File: src/rtl/rtc_lectura_hora.sv
// Bus sequencer that reads seconds, minutes and hours from a multiplexed
// address/data RTC chip and presents them as bytes to the time block.
module rtc_lectura_hora #(
    parameter int unsigned T_FASE   = 4,
    parameter logic [7:0]  DIR_SEG  = 8'h21,
    parameter logic [7:0]  DIR_MIN  = 8'h22,
    parameter logic [7:0]  DIR_HORA = 8'h23
) (
    input  logic       reloj,
    input  logic       resetM,
    input  logic       inicio,
    input  logic [7:0] dato_rtc_in,
    output logic [7:0] AD_out,
    output logic       AD_oe,
    output logic       CS_n,
    output logic       RD_n,
    output logic       WR_n,
    output logic       A_D_n,
    output logic [7:0] OUT_segh,
    output logic [7:0] OUT_minh,
    output logic [7:0] OUT_horah,
    output logic [3:0] Selec_Demux_DD,
    output logic       READ,
    output logic       listo,
    output logic       error_bcd
);

    typedef enum logic [2:0] {
        IDLE,
        ADDR,
        HOLD1,
        DATA,
        HOLD2,
        FIN
    } state_t;

    localparam logic [1:0] IDX_SEG  = 2'd0;
    localparam logic [1:0] IDX_MIN  = 2'd1;
    localparam logic [1:0] IDX_HORA = 2'd2;
    localparam logic [3:0] LAST     = 4'(T_FASE - 1);

    state_t     state_q, state_d;
    logic [3:0] cnt_q, cnt_d;
    logic [1:0] idx_q, idx_d;
    logic       cs_n_q, cs_n_d;
    logic       rd_n_q, rd_n_d;
    logic       wr_n_q, wr_n_d;
    logic       a_d_n_q, a_d_n_d;
    logic       ad_oe_q, ad_oe_d;
    logic [7:0] ad_out_q, ad_out_d;
    logic [3:0] sel_q, sel_d;
    logic       read_q, read_d;
    logic       listo_q, listo_d;
    logic [7:0] seg_q, seg_d;
    logic [7:0] min_q, min_d;
    logic [7:0] hora_q, hora_d;
    logic       err_q, err_d;
    logic [7:0] samp_q, samp_d;
    logic       samp_vld_q, samp_vld_d;
    logic       phase_end;
    logic       samp_bcd_ok;

    assign phase_end   = (cnt_q == LAST);
    assign samp_bcd_ok = (samp_q[7:4] <= 4'd9) && (samp_q[3:0] <= 4'd9);

    always_comb begin
        state_d    = state_q;
        cnt_d      = cnt_q;
        idx_d      = idx_q;
        read_d     = read_q;
        listo_d    = 1'b0;
        samp_d     = samp_q;
        samp_vld_d = 1'b0;
        seg_d      = seg_q;
        min_d      = min_q;
        hora_d     = hora_q;
        err_d      = err_q;

        unique case (state_q)
            IDLE: begin
                if (inicio) begin
                    state_d = ADDR;
                    idx_d   = IDX_SEG;
                    cnt_d   = 4'd0;
                    read_d  = 1'b1;
                end
            end
            ADDR, HOLD1: begin
                if (phase_end) begin
                    cnt_d   = 4'd0;
                    state_d = (state_q == ADDR) ? HOLD1 : DATA;
                end else begin
                    cnt_d = cnt_q + 4'd1;
                end
            end
            DATA: begin
                if (phase_end) begin
                    cnt_d      = 4'd0;
                    state_d    = HOLD2;
                    samp_d     = dato_rtc_in;
                    samp_vld_d = 1'b1;
                end else begin
                    cnt_d = cnt_q + 4'd1;
                end
            end
            HOLD2: begin
                if (phase_end) begin
                    cnt_d = 4'd0;
                    if (idx_q == IDX_HORA) begin
                        state_d = FIN;
                        read_d  = 1'b0;
                    end else begin
                        state_d = ADDR;
                        idx_d   = idx_q + 2'd1;
                    end
                end else begin
                    cnt_d = cnt_q + 4'd1;
                end
            end
            FIN: begin
                listo_d = 1'b1;
                state_d = IDLE;
            end
            default: begin
                state_d = IDLE;
                cnt_d   = 4'd0;
                read_d  = 1'b0;
            end
        endcase

        // Hours keep their 12/24 and AM/PM flag bits, so no BCD screening.
        if (samp_vld_q) begin
            unique case (idx_q)
                IDX_SEG: begin
                    if (samp_bcd_ok) seg_d = samp_q;
                    else err_d = 1'b1;
                end
                IDX_MIN: begin
                    if (samp_bcd_ok) min_d = samp_q;
                    else err_d = 1'b1;
                end
                default: hora_d = samp_q;
            endcase
        end
    end

    // Bus and selector outputs are decoded from the next state so they
    // are registered yet line up with the state they belong to.
    always_comb begin
        cs_n_d   = 1'b1;
        rd_n_d   = 1'b1;
        wr_n_d   = 1'b1;
        a_d_n_d  = 1'b1;
        ad_oe_d  = 1'b0;
        ad_out_d = 8'h00;
        sel_d    = 4'd0;

        unique case (state_d)
            ADDR: begin
                cs_n_d  = 1'b0;
                wr_n_d  = 1'b0;
                a_d_n_d = 1'b0;
                ad_oe_d = 1'b1;
                unique case (idx_d)
                    IDX_SEG: ad_out_d = DIR_SEG;
                    IDX_MIN: ad_out_d = DIR_MIN;
                    default: ad_out_d = DIR_HORA;
                endcase
            end
            DATA: begin
                cs_n_d = 1'b0;
                rd_n_d = 1'b0;
            end
            default: ;
        endcase

        if (state_d == ADDR || state_d == HOLD1 ||
            state_d == DATA || state_d == HOLD2) begin
            sel_d = 4'd5 - {2'b00, idx_d};
        end
    end

    always_ff @(posedge reloj or posedge resetM) begin
        if (resetM) begin
            state_q    <= IDLE;
            cnt_q      <= 4'd0;
            idx_q      <= IDX_SEG;
            cs_n_q     <= 1'b1;
            rd_n_q     <= 1'b1;
            wr_n_q     <= 1'b1;
            a_d_n_q    <= 1'b1;
            ad_oe_q    <= 1'b0;
            ad_out_q   <= 8'h00;
            sel_q      <= 4'd0;
            read_q     <= 1'b0;
            listo_q    <= 1'b0;
            seg_q      <= 8'h00;
            min_q      <= 8'h00;
            hora_q     <= 8'h00;
            err_q      <= 1'b0;
            samp_q     <= 8'h00;
            samp_vld_q <= 1'b0;
        end else begin
            state_q    <= state_d;
            cnt_q      <= cnt_d;
            idx_q      <= idx_d;
            cs_n_q     <= cs_n_d;
            rd_n_q     <= rd_n_d;
            wr_n_q     <= wr_n_d;
            a_d_n_q    <= a_d_n_d;
            ad_oe_q    <= ad_oe_d;
            ad_out_q   <= ad_out_d;
            sel_q      <= sel_d;
            read_q     <= read_d;
            listo_q    <= listo_d;
            seg_q      <= seg_d;
            min_q      <= min_d;
            hora_q     <= hora_d;
            err_q      <= err_d;
            samp_q     <= samp_d;
            samp_vld_q <= samp_vld_d;
        end
    end

    assign AD_out         = ad_out_q;
    assign AD_oe          = ad_oe_q;
    assign CS_n           = cs_n_q;
    assign RD_n           = rd_n_q;
    assign WR_n           = wr_n_q;
    assign A_D_n          = a_d_n_q;
    assign OUT_segh       = seg_q;
    assign OUT_minh       = min_q;
    assign OUT_horah      = hora_q;
    assign Selec_Demux_DD = sel_q;
    assign READ           = read_q;
    assign listo          = listo_q;
    assign error_bcd      = err_q;

endmodule

File: config.mk
export PLATFORM = asap7
export DESIGN_NAME = rtc_lectura_hora
export DESIGN_NICKNAME = d
export VERILOG_FILES = /design/src/rtl/rtc_lectura_hora.sv
export SDC_FILE = /design/constraint.sdc
export NUM_CORES = 1
export LEC_CHECK = 0
export ABC_AREA = 1
export BUFFER_PORTS_ARGS = -buffer_cell BUFx2_ASAP7_75t_R
export CELL_PAD_IN_SITES_DETAIL_PLACEMENT = 1
export CELL_PAD_IN_SITES_GLOBAL_PLACEMENT = 1
export CORE_UTILIZATION = 45
export CORNER = TC
export DETAILED_ROUTE_END_ITERATION = 8
export GPL_TIMING_DRIVEN = 0
export PLACE_DENSITY = 0.87
export RECOVER_POWER = 100
export SLEW_MARGIN = 30
export SYNTH_ARGS = -nofsm -noshare
export SYNTH_HDL_FRONTEND = slang
export SYNTH_SLANG_ARGS = --single-unit
File: constraint.sdc
# times in ps, capacitances in fF
create_clock -name reloj -period 340 [get_ports reloj]
set_clock_uncertainty 15 [all_clocks]
set_input_delay 34 -clock reloj [delete_from_list [all_inputs] [get_ports reloj]]
set_output_delay 34 -clock reloj [all_outputs]
set_load 2 [all_outputs]
File: asap7_excerpts/config.mk
# Some lines of asap7/config.mk
# A value set with ?= is a default, which the design's own settings replace.
export DONT_USE_CELLS          = *x1p*_ASAP7* *xp*_ASAP7*
export DONT_USE_CELLS          += SDF* ICG*
export IO_PLACER_H             ?= M4
export IO_PLACER_V             ?= M5
export PLACE_DENSITY ?= 0.60
export MIN_ROUTING_LAYER       ?= M2
export MIN_CLK_ROUTING_LAYER   ?= M4
export MAX_ROUTING_LAYER       ?= M7
File: asap7_excerpts/tech.lef
# Some lines of asap7/lef/asap7_tech_1x_201209.lef
LAYER M2
  TYPE ROUTING ;
  DIRECTION HORIZONTAL ;
  WIDTH 0.018 ;
  PITCH 0.045 0.036 ;
END M2
LAYER M3
  TYPE ROUTING ;
  DIRECTION VERTICAL ;
  PITCH 0.036 ;
  WIDTH 0.018 ;
END M3
LAYER M4
  TYPE ROUTING ;
  DIRECTION HORIZONTAL ;
  PITCH 0.048 ;
  WIDTH 0.024 ;
END M4
LAYER M5
  TYPE ROUTING ;
  DIRECTION VERTICAL ;
  PITCH 0.048 ;
  WIDTH 0.024 ;
END M5
LAYER M6
  TYPE ROUTING ;
  DIRECTION HORIZONTAL ;
  PITCH 0.064 ;
  WIDTH 0.032 ;
END M6
LAYER M7
  TYPE ROUTING ;
  DIRECTION VERTICAL ;
  PITCH 0.064 ;
  WIDTH 0.032 ;
  TYPE ROUTING ;
  DIRECTION VERTICAL ;
END M7
# Some lines of asap7/lef/asap7sc7p5t_28_R_1x_220121a.lef
SITE asap7sc7p5t
  CLASS CORE ;
  SIZE 0.054 BY 0.270 ;
END asap7sc7p5t
File: asap7_excerpts/setRC.tcl
# Some lines of asap7/setRC.tcl
# kohm/um and fF/um, for estimates until the routed wires are extracted.
set_layer_rc -layer M2 -resistance 4.62311E-02 -capacitance 1.84542E-01
set_layer_rc -layer M3 -resistance 3.63251E-02 -capacitance 1.53955E-01
set_layer_rc -layer M4 -resistance 2.03083E-02 -capacitance 1.89434E-01
set_layer_rc -layer M5 -resistance 1.93005E-02 -capacitance 1.71593E-01
set_layer_rc -layer M6 -resistance 1.18619E-02 -capacitance 1.76146E-01
set_layer_rc -layer M7 -resistance 1.25311E-02 -capacitance 1.47030E-01
set_wire_rc -signal -resistance 3.23151E-02 -capacitance 1.73323E-01
set_wire_rc -clock -resistance 5.13971E-02 -capacitance 1.44549E-01
File: asap7_excerpts/cells.lib
/* An excerpt, not the whole library; the values are those that the flow read. Cells: for some kinds
   of gate, the type with the most instances after synthesis of the first run. It also covers part
   of the worst setup path after layout of the first run. Some of that path's arcs have their delay
   table, in full. All files have the units and conditions of the first. Everything else is left
   out. */
/* asap7/lib/NLDM/asap7sc7p5t_AO_RVT_TT_nldm_211120.lib.gz */
library (asap7sc7p5t_AO_RVT_TT_nldm_211120) {
  delay_model : table_lookup;
  capacitive_load_unit (1,ff);
  leakage_power_unit : "1pW";
  time_unit : "1ps";
  voltage_unit : "1V";
  nom_temperature : 25;
  nom_voltage : 0.7;
  operating_conditions (PVT_0P7V_25C) {
    process : 1;
    temperature : 25;
    voltage : 0.7;
  }
  cell (AO21x1_ASAP7_75t_R) {
    area : 0.08748;
    leakage_power () {
      value : 121.333;
    }
    pin (Y) {
      direction : output;
      function : "(A1 * A2) + (B)";
    }
    pin (A1) {
      direction : input;
      capacitance : 0.556025;
      rise_capacitance : 0.556025;
      fall_capacitance : 0.547479;
    }
    pin (A2) {
      direction : input;
      capacitance : 0.57002;
      rise_capacitance : 0.57002;
      fall_capacitance : 0.56961;
    }
    pin (B) {
      direction : input;
      capacitance : 0.570737;
      rise_capacitance : 0.56451;
      fall_capacitance : 0.570737;
    }
  }
}
/* asap7/lib/NLDM/asap7sc7p5t_INVBUF_RVT_TT_nldm_220122.lib.gz */
library (asap7sc7p5t_INVBUF_RVT_TT_nldm_211120) {
  lu_table_template (delay_template_7x7_x1) {
    variable_1 : input_net_transition;
    variable_2 : total_output_net_capacitance;
  }
  cell (BUFx6f_ASAP7_75t_R) {
    area : 0.1458;
    pin (Y) {
      direction : output;
      function : "A";
      timing () {
        related_pin : "A";
        timing_sense : positive_unate;
        timing_type : combinational;
        cell_fall (delay_template_7x7_x1) {
          index_1 ("5, 10, 20, 40, 80, 160, 320");
          index_2 ("2.88, 5.76, 11.52, 23.04, 46.08, 92.16, 184.32");
          values ( \
            "15.8558, 18.1043, 21.8641, 28.5753, 41.4033, 66.7055, 117.228", \
            "17.6858, 19.9362, 23.7036, 30.4251, 43.2495, 68.5685, 119.083", \
            "21.2604, 23.4789, 27.2467, 33.9522, 46.7578, 72.028, 122.543", \
            "27.2737, 29.6023, 33.501, 40.2615, 53.0502, 78.4474, 128.971", \
            "35.5785, 38.1133, 42.1747, 49.1103, 61.9839, 87.2891, 137.748", \
            "46.8189, 49.6562, 54.0969, 61.3466, 74.2953, 99.6163, 150.213", \
            "62.2754, 65.5446, 70.569, 78.3292, 91.6669, 116.761, 167" \
          );
        }
      }
    }
    pin (A) {
      direction : input;
      capacitance : 1.20287;
      rise_capacitance : 1.20169;
      fall_capacitance : 1.20287;
    }
  }
  cell (INVx1_ASAP7_75t_R) {
    area : 0.04374;
    leakage_power () {
      value : 51.1588;
    }
    pin (Y) {
      direction : output;
      function : "!A";
    }
    pin (A) {
      direction : input;
      capacitance : 0.619928;
      rise_capacitance : 0.619928;
      fall_capacitance : 0.619647;
    }
  }
}
/* asap7/lib/NLDM/asap7sc7p5t_SEQ_RVT_TT_nldm_220123.lib */
library (asap7sc7p5t_SEQ_RVT_TT_nldm_220123) {
  lu_table_template (delay_template_7x7) {
    variable_1 : input_net_transition;
    variable_2 : total_output_net_capacitance;
  }
  cell (DFFASRHQNx1_ASAP7_75t_R) {
    area : 0.37908;
    leakage_power () {
      value : 288.555;
    }
    pin (QN) {
      direction : output;
      function : "IQN";
      timing () {
        related_pin : "CLK";
        timing_sense : non_unate;
        timing_type : rising_edge;
        cell_fall (delay_template_7x7) {
          index_1 ("5, 10, 20, 40, 80, 160, 320");
          index_2 ("0.72, 1.44, 2.88, 5.76, 11.52, 23.04, 46.08");
          values ( \
            "52.3163, 58.133, 67.2161, 80.6453, 102.26, 141.037, 216.121", \
            "54.0278, 59.8579, 68.9454, 82.3745, 103.994, 142.767, 217.848", \
            "57.3852, 63.2169, 72.3062, 85.7377, 107.359, 146.133, 221.215", \
            "63.0432, 68.8819, 77.9739, 91.4094, 113.046, 151.79, 226.828", \
            "71.2421, 77.1001, 86.1947, 99.6339, 121.274, 160.028, 235.072", \
            "82.509, 88.3227, 97.4044, 110.844, 132.466, 171.227, 246.26", \
            "97.6352, 103.419, 112.47, 125.896, 147.549, 186.348, 261.403" \
          );
        }
      }
    }
    pin (CLK) {
      direction : input;
      capacitance : 0.462899;
      rise_capacitance : 0.462899;
      fall_capacitance : 0.461096;
    }
    pin (D) {
      direction : input;
      capacitance : 0.561679;
      rise_capacitance : 0.561679;
      fall_capacitance : 0.558755;
    }
    pin (RESETN) {
      direction : input;
      capacitance : 0.73979;
      rise_capacitance : 0.73979;
      fall_capacitance : 0.737324;
    }
    pin (SETN) {
      direction : input;
      capacitance : 1.07945;
      rise_capacitance : 1.07724;
      fall_capacitance : 1.07945;
    }
    ff (IQN,IQNN) {
      clear : "!SETN";
      clocked_on : "CLK";
      next_state : "!D";
      preset : "!RESETN";
    }
  }
}
/* asap7/lib/NLDM/asap7sc7p5t_SIMPLE_RVT_TT_nldm_211120.lib.gz */
library (asap7sc7p5t_SIMPLE_RVT_TT_nldm_211120) {
  lu_table_template (delay_template_7x7_x1) {
    variable_1 : input_net_transition;
    variable_2 : total_output_net_capacitance;
  }
  cell (NOR2x1_ASAP7_75t_R) {
    area : 0.08748;
    leakage_power () {
      value : 82.0628;
    }
    pin (Y) {
      direction : output;
      function : "(!A * !B)";
      timing () {
        related_pin : "B";
        timing_sense : negative_unate;
        timing_type : combinational;
        cell_fall (delay_template_7x7_x1) {
          index_1 ("5, 10, 20, 40, 80, 160, 320");
          index_2 ("0.72, 1.44, 2.88, 5.76, 11.52, 23.04, 46.08");
          values ( \
            "7.43746, 9.9339, 14.7059, 24.0768, 42.7838, 80.1094, 154.764", \
            "9.06089, 11.5417, 16.4448, 25.7787, 44.5342, 81.8424, 156.466", \
            "11.6821, 14.8341, 19.867, 29.299, 48.0189, 85.2409, 159.968", \
            "15.2783, 19.5744, 26.2043, 36.3938, 55.0684, 92.5107, 166.811", \
            "20.1884, 25.9605, 35.1044, 48.7026, 69.7167, 107.044, 181.205", \
            "26.9752, 34.8514, 47.2917, 66.0905, 94.0984, 135.964, 210.14", \
            "36.3657, 47.0843, 63.6853, 89.4632, 127.108, 184.665, 268.804" \
          );
        }
      }
    }
    pin (A) {
      direction : input;
      capacitance : 1.00136;
      rise_capacitance : 0.963743;
      fall_capacitance : 1.00136;
    }
    pin (B) {
      direction : input;
      capacitance : 1.01718;
      rise_capacitance : 1.01718;
      fall_capacitance : 1.01471;
    }
  }
}
# [Cells and area after synthesis of the first run, for the excerpt's cell types]
[synth_cell_usage] lib_cell="DFFASRHQNx1" count=54 area_um2=20.470
[synth_cell_usage] lib_cell="INVx1" count=52 area_um2=2.274
[synth_cell_usage] lib_cell="NOR2x1" count=45 area_um2=3.937
[synth_cell_usage] lib_cell="AO21x1" count=38 area_um2=3.324
[synth_cell_usage] lib_cell="BUFx6f" count=3 area_um2=0.437
[synth_cell_usage] lib_cell="types not in the excerpt (23)" count=101 area_um2=10.016
[synth_cell_usage] lib_cell="all cells" count=293 area_um2=40.460

# [Worst setup path after layout of the first run, arc by arc]
# Extracted parasitics: loads include the wires, and delays are computed at the effective capacitance, not at the whole load.
[layout_path_start] path_kind="register to register" launch_clk_at_ps=59.2
[layout_path_arcs] lib_cell="DFFASRHQNx1" pins="CLK to QN" edges="rise to fall" input_wire_delay_ps=0.0 input_slew_ps=48.3 load_fF=6.83 cell_delay_ps=96.8 out_arrival_ps=156.0
[layout_path_arcs] lib_cell="INVx5" pins="A to Y" edges="fall to rise" input_wire_delay_ps=0.4 input_slew_ps=65.5 load_fF=7.66 cell_delay_ps=25.2 out_arrival_ps=181.6
[layout_path_arcs] lib_cell="NOR2x1" pins="B to Y" edges="rise to fall" input_wire_delay_ps=0.7 input_slew_ps=30.6 load_fF=1.80 cell_delay_ps=18.8 out_arrival_ps=201.0
[layout_path_arcs] lib_cell="NAND2x1" pins="B to Y" edges="fall to rise" input_wire_delay_ps=0.1 input_slew_ps=20.1 load_fF=3.22 cell_delay_ps=23.9 out_arrival_ps=225.0
[layout_path_arcs] lib_cell="NOR2x2" pins="B to Y" edges="rise to fall" input_wire_delay_ps=0.4 input_slew_ps=36.4 load_fF=10.86 cell_delay_ps=33.0 out_arrival_ps=258.4
[layout_path_arcs] lib_cell="INVx3" pins="A to Y" edges="fall to rise" input_wire_delay_ps=0.7 input_slew_ps=52.1 load_fF=2.21 cell_delay_ps=16.7 out_arrival_ps=275.7
[layout_path_arcs] lib_cell="NAND2x1" pins="A to Y" edges="rise to fall" input_wire_delay_ps=0.2 input_slew_ps=19.2 load_fF=0.63 cell_delay_ps=10.2 out_arrival_ps=286.1
[layout_path_arcs] lib_cell="AO21x1" pins="B to Y" edges="fall to fall" input_wire_delay_ps=0.0 input_slew_ps=12.0 load_fF=1.24 cell_delay_ps=24.7 out_arrival_ps=310.9
[layout_path_arcs] lib_cell="BUFx6f" pins="A to Y" edges="fall to fall" input_wire_delay_ps=0.1 input_slew_ps=13.4 load_fF=5.51 cell_delay_ps=20.8 out_arrival_ps=331.7
[layout_path_arcs] lib_cell="NOR2x2" pins="B to Y" edges="fall to rise" input_wire_delay_ps=0.5 input_slew_ps=11.3 load_fF=2.45 cell_delay_ps=12.3 out_arrival_ps=344.5
[layout_path_end] arrival_time_ps=344.6 required_time_ps=366.5 setup_slack_ps=22.0

==> results.cfg, run 1 <==
[power]
worst_ir_drop_vdd_uv = 1570
static-leakage-power_nw = 38.4
power.density_mw_per_mm2 = 5180

[cts]
clkTransAtPathRegs_ps = 50
clkSinkCount = 54
h-tree-depth = 2
cts-buffers-inserted = 5
root_buffer_cell = BUFx2_ASAP7_75t_R
tritoncts = done
clock_latency_ps = 59
max-clock-path-buffers = 2

[critical_path]
worstPathCellList = INVx5 -> NOR2x1 -> NAND2x1 -> NOR2x2 -> INVx3 -> NAND2x1 -> AO21x1 -> BUFx6f -> NOR2x2
worst-endpoint-arrival_ps = 345
largest_stage_delay_worst_path_ps = 97
ff2ff_setup_slack_ps = 22
critical_path.startpoint_type = flip-flop
worstPathRequired_ps = 367
r2r_start = state_q[2]
cpMaxStageDelayCell = DFFASRHQNx1_ASAP7_75t_R
r2r_end = AD_out[5]
worstSetupPathType = flip-flop to flip-flop
rr_worst_depth = 9
worstPathMaxFanout = 9
end_kind = flip-flop

[floorplan]
num_io_pins = 55
design.core.area_um2 = 86.8
fp.dieH_um = 11.5
floorplan.die.width_um = 11.5
initial_utilization_pct = 46.6
rows = 34
design.die.area_um2 = 132

[place]
dp.final_hpwl_um = 589
portBuffers = 48
place_congestion = 0.526
pre_cts_slack_ps = 28.5

[route]
route.final.wire_length_um = 748
m4WireLength_um = 43
detailroute.via_count = 2701
ant_nets = 0
routed-wl-m3_um = 402
detail_route.drc_violations = 0
drt_first_iter_violations = 26
routed_wire_length_per_instance_um = 1.50
avgViaCountPerCell = 5.42
wirelength_m2_um = 277
drt_pass1_iterations = 3

[logic_synthesis]
netlist.area_leader.share_pct = 50.6
yosys_warnings = 1
ys_seq_area_share_pct = 50.6
synth_area_um2 = 40.5
synth_area_per_cell_um2 = 0.138
yosys_register_bits = 54
yosysTopAreaCell = DFFASRHQNx1_ASAP7_75t_R
synth.area.top_cells = DFFASRHQNx1_ASAP7_75t_R 51%, NOR2x1_ASAP7_75t_R 9.7%, AO21x1_ASAP7_75t_R 8.2%
syn-instance-count = 293
synth_cell_type_count = 28

[run]
max_cap_violations = 0

[timing]
timing.max_slew.rel_slack_pct = 57.2
drv_slew = 0
setup_viol = 0
timing.final.hold_violations = 0
grt_setup_unrepaired = no
worst_slack_ps = 22.0
achievable-frequency_ghz = 3.14
tightestPinTransition_ps = 137
setup_tns_ps = 0
fin_crit_ps = 318
final.period_utilization_pct = 93.5

[finish]
design.final.nets = 440
finalCoreUtilization_pct = 58.3
diodes = 0
area.growth.synth_to_final_pct = 25.0
drive_gt1_share_pct = 29.1
final.fill_count = 678

[global_route]
global_route.usage.total_pct = 7.36
overflow = 0
grt_start_max_net_pins = 22
grt_first_pass_wirelength_um = 1290
via_count_of_the_first_global_routing_pass = 2752

[min_path]
timing.hold.worst.start = dato_rtc_in[2]
timing.hold.worst_path_depth = 4
hold_path.class = primary input to flip-flop
hold_path_end = samp_q[2]

[outcome]
outcome = finished clean
==> power by group <==
part	internal (mW)	leakage (nW)	switching, mW
Clock	0.0195	0.622	0.0607
Sequential	0.139	9.18	0.00255
Combinational	0.0165	28.6	0.0236
Total	0.175	38.4	0.0868
==> flip-flops by register name, summed over array words and instances, names as in the netlist <==
name and count:
OUT_horah 8, OUT_minh 8, OUT_segh 8, samp_q 8, cnt_q 4, AD_out 3
Selec_Demux_DD 3, state_q 3, idx_q 2, A_D_n 1, CS_n 1, RD_n 1
READ 1, error_bcd 1, listo 1, samp_vld_q 1
==> synth_stat cells (all sizes together) <==
master / count
AND2: 7
AND3: 4
AND4: 1
AO21: 38
AO22: 1
AOI21: 8
AOI22: 1
BUF: 24
DFFASRHQN: 54
INV: 57
NAND2: 26
NAND3: 3
NOR2: 50
NOR3: 4
OA21: 2
OAI21: 5
OR2: 1
OR3: 4
TIEHI: 1
TIELO: 1
XOR2: 1
==> metrics by stage <==
| stage | instance area (um2) | instances | total power, mW | hold WS (ps) |
|---|---|---|---|---|
| 2_1_floorplan | 43.0 | 351 | 0.172 | 26.9 |
| 3_3_place_gp | 48.5 | 467 | 0.182 | 40.8 |
| 3_5_place_dp | 49.0 | 469 | 0.184 | 38.8 |
| 4_1_cts | 51.1 | 498 | 0.266 | 2.54 |
| 5_1_grt | 50.6 | 498 | 0.272 | 1.68 |
| 6_report | 50.6 | 498 | 0.262 | 4.93 |
==> kinds of logic after synthesis <==
logic type             share of synthesized area [%]
AND/OR/NAND/NOR                                 24.1
buffers and inverters                           11.6
AO/OA/AOI/OAI                                   13.2
flip-flops                                      50.6
other                                          0.216
XOR/XNOR                                       0.396
==> placed cells by master (no fill, tap or decap), types with 4 or more instances in the layout <==
cell type,instances
BUFx2_ASAP7_75t_R,96
DFFASRHQNx1_ASAP7_75t_R,54
OR3x1_ASAP7_75t_R,4
NOR3x1_ASAP7_75t_R,4
AND3x1_ASAP7_75t_R,4
TIELOx1_ASAP7_75t_R,6
INVx1_ASAP7_75t_R,52
OAI21x1_ASAP7_75t_R,5
AOI21x1_ASAP7_75t_R,8
TIEHIx1_ASAP7_75t_R,54
AO21x1_ASAP7_75t_R,38
NAND2x1_ASAP7_75t_R,23
NOR2x1_ASAP7_75t_R,47
AND2x2_ASAP7_75t_R,7
==> critical path, delay by kind of cell (launching register included) <==
family / cells / cell delay (ps)
AND/OR/NAND/NOR: 5 / 98
AO/OA/AOI/OAI: 1 / 25
flip-flops: 1 / 97
buffers and inverters: 3 / 63
==> final cells by class <==
class	instances	area, um2	area share [%]
Sequential cell	54	20.5	40.5
Clock inverter	3	0.248	0.490
Clock buffer	5	0.365	0.720
Inverter	57	2.64	5.22
Multi-Input combinational cell	156	15.1	29.9
Tap cell	68	1.98	3.92
Buffer	24	1.98	3.92
Tie cell	60	2.62	5.19
Timing Repair Buffer	71	5.18	10.2
==> routing by layer <==
metal  share of wire [%]  global-route usage, %
M5                   3.2                   1.68
M7                     0                      0
M4                   5.7                   1.86
M3                    54                   16.3
M2                    37                   15.7
M6                     0                      0
==> worst max-delay path by stage <==
stage                from                end  slack (ps)  cells after the start
4_1_cts        state_q[2]          AD_out[5]          24                      9
3_3_place_gp       resetM               RD_n          12                      2
5_1_grt        state_q[2]          AD_out[5]           6                      9
2_1_floorplan  state_q[2]          AD_out[5]          47                      9
3_5_place_dp   state_q[2]  Selec_Demux_DD[2]          28                      9
6_report       state_q[2]          AD_out[5]          22                      9
==> timing repair <==
item,4_1_cts,5_1_grt
setup buffers,0,0
resized for setup,0,0
hold buffers,21,0
hold endpoints to repair,26,0
(Power assumes the default switching activity.)
==> inputs of run 2 (changes only) <==
CTS_CLUSTER_SIZE = 30   (was not set)
clock period = 350 ps   (was 340 ps; I/O delays follow)
==> run 2 against run 1 <==
  * Critical path depth unchanged
  * Utilization decreased by 0.24 points
  * Worst hold slack gained 0.96 ps
  * Cell count down 0.40%
  * Sequential share of layout area up 0.16 points
  * Non-clock buffer count shrank 2
  * Routed wire length is 0.13% lower
  * Sequential cell count did not move
  * Clock power is 2.9% lower
  * Sequential power down 3%
  * Largest cell class unchanged
==> results.cfg, run 2 (same netlist as run 1, synthesis figures left out) <==
[route]
routed_wire_length_per_instance_um = 1.51
ant_nets = 0
detailroute.via_count = 2704
drt_first_iter_violations = 31
avgViaCountPerCell = 5.45
route.final.wire_length_um = 747
drt_pass1_iterations = 3
detail_route.drc_violations = 0

[global_route]
overflow = 0
global_route.usage.total_pct = 7.34
grt_start_max_net_pins = 22
via_count_of_the_first_global_routing_pass = 2746
grt_first_pass_wirelength_um = 1290

[floorplan]
fp.dieH_um = 11.5
num_io_pins = 55
design.core.area_um2 = 86.8
initial_utilization_pct = 46.6
design.die.area_um2 = 132
rows = 34
floorplan.die.width_um = 11.5

[min_path]
hold_path.class = primary input to flip-flop

[timing]
fin_crit_ps = 324
whs_ps = 5.89
drv_slew = 0
grt_setup_unrepaired = no
achievable-frequency_ghz = 3.09
setup_tns_ps = 0
final.period_utilization_pct = 92.5
worst_slack_ps = 26.4
setup_viol = 0
timing.final.hold_violations = 0
tightestPinTransition_ps = 148
timing.max_slew.rel_slack_pct = 53.8

[cts]
clkSinkCount = 54
cts.repair.resized = 0
max-clock-path-buffers = 2
h-tree-depth = 2
clock_latency_ps = 59
cts-buffers-inserted = 5
clkTransAtPathRegs_ps = 50
tritoncts = done
root_buffer_cell = BUFx2_ASAP7_75t_R

[power]
static-leakage-power_nw = 38.1
power.density_mw_per_mm2 = 5040
worst_ir_drop_vdd_uv = 1530

[outcome]
outcome = finished clean

[finish]
layout_common_cells = 94 x BUFx2_ASAP7_75t_R, 54 x DFFASRHQNx1_ASAP7_75t_R, 54 x TIEHIx1_ASAP7_75t_R
design.final.nets = 438
finalCoreUtilization_pct = 58.1
diodes = 0
area.growth.synth_to_final_pct = 24.5
ff_latch_area_um2 = 20.5
layout.cells.most_common = BUFx2_ASAP7_75t_R
final.fill_count = 668
multiInputGateArea_um2 = 15.0
final_design_area_no_fill_um2 = 50.4
drive_gt1_share_pct = 28.5

[critical_path]
worst-endpoint-arrival_ps = 349
worstSetupPathType = flip-flop to flip-flop
end_kind = flip-flop
cpMaxStageDelayCell = DFFASRHQNx1_ASAP7_75t_R
worstPathRequired_ps = 375
worstPathCellList = INVx5 -> NOR2x1 -> NAND2x1 -> NOR2x2 -> INVx3 -> NAND2x1 -> AO21x1 -> BUFx6f -> NOR2x1
largest_stage_delay_worst_path_ps = 97
critical_path.startpoint_type = flip-flop
worstPathMaxFanout = 9

[place]
dp.final_hpwl_um = 589
place_area_um2 = 49.0
pre_cts_slack_ps = 38.5
place_congestion = 0.526
portBuffers = 48

[run]
max_cap_violations = 0
==> run 2: cell types whose count changed in the layout (fill, tap and decap cells not counted) <==
cell	before	now
NOR2x2_ASAP7_75t_R	3	2
BUFx2_ASAP7_75t_R	96	94
NOR2x1_ASAP7_75t_R	47	48
==> run 2: cell type report <==
type	count	area share, %
multi-input cells	156	29.9
repair buffers	69	9.98
flip-flops and latches	54	40.6
clock inverters	3	0.492
tie cells	60	5.21
inverters	57	5.24
well taps	68	3.94
plain buffers	24	3.94
clock buffers	5	0.723
==> run 2: per-stage QoR <==
stage / cells / power (mW)
after floorplan: 351 / 0.167
after global placement: 467 / 0.177
after detailed placement: 469 / 0.179
after CTS: 496 / 0.258
after global routing: 496 / 0.264
final: 496 / 0.254
==> run 2: worst max-delay path: cells and delay by family, from the launching register on <==
family | cells | cell delay [ps]
simple gates | 5 | 103
compound gates | 1 | 25
buf+inv | 3 | 62
flops | 1 | 97
==> run 2: what timing repair did <==
item / in CTS / in global routing
hold buffers: 19 / 0
setup buffers: 0 / 0
endpoints found under the hold margin: 26 / 0
endpoints found under the setup margin: 0 / 0
==> run 2: final timing paths <==
check	from	endpoint	slack (ps)	cells past startpoint
setup / recovery	state_q[2]	AD_out[5]	26	9
hold / removal	dato_rtc_in[2]	samp_q[2]	6	4
setup reg to reg	state_q[2]	AD_out[5]	26	9
hold reg to reg	error_bcd	error_bcd	39	1
max in group asynchronous	resetM	RD_n	96	6
min in group asynchronous	resetM	OUT_minh[3]	20	4
==> run 2: where the power goes <==
group	internal [mW]	switching [mW]	total [mW]
clock	0.0189	0.0590	0.0779
sequential	0.135	0.00246	0.138
combinational	0.0157	0.0228	0.0385
total	0.170	0.0842	0.254
==> run 2: routing by layer <==
layer	track usage, %	up-vias	routed length, um
M7	0	-	0
M6	0	0	0
M5	1.68	0	24
M4	1.92	37	45
M3	16.2	122	400
M2	15.7	1468	276
M1	-	1077	-
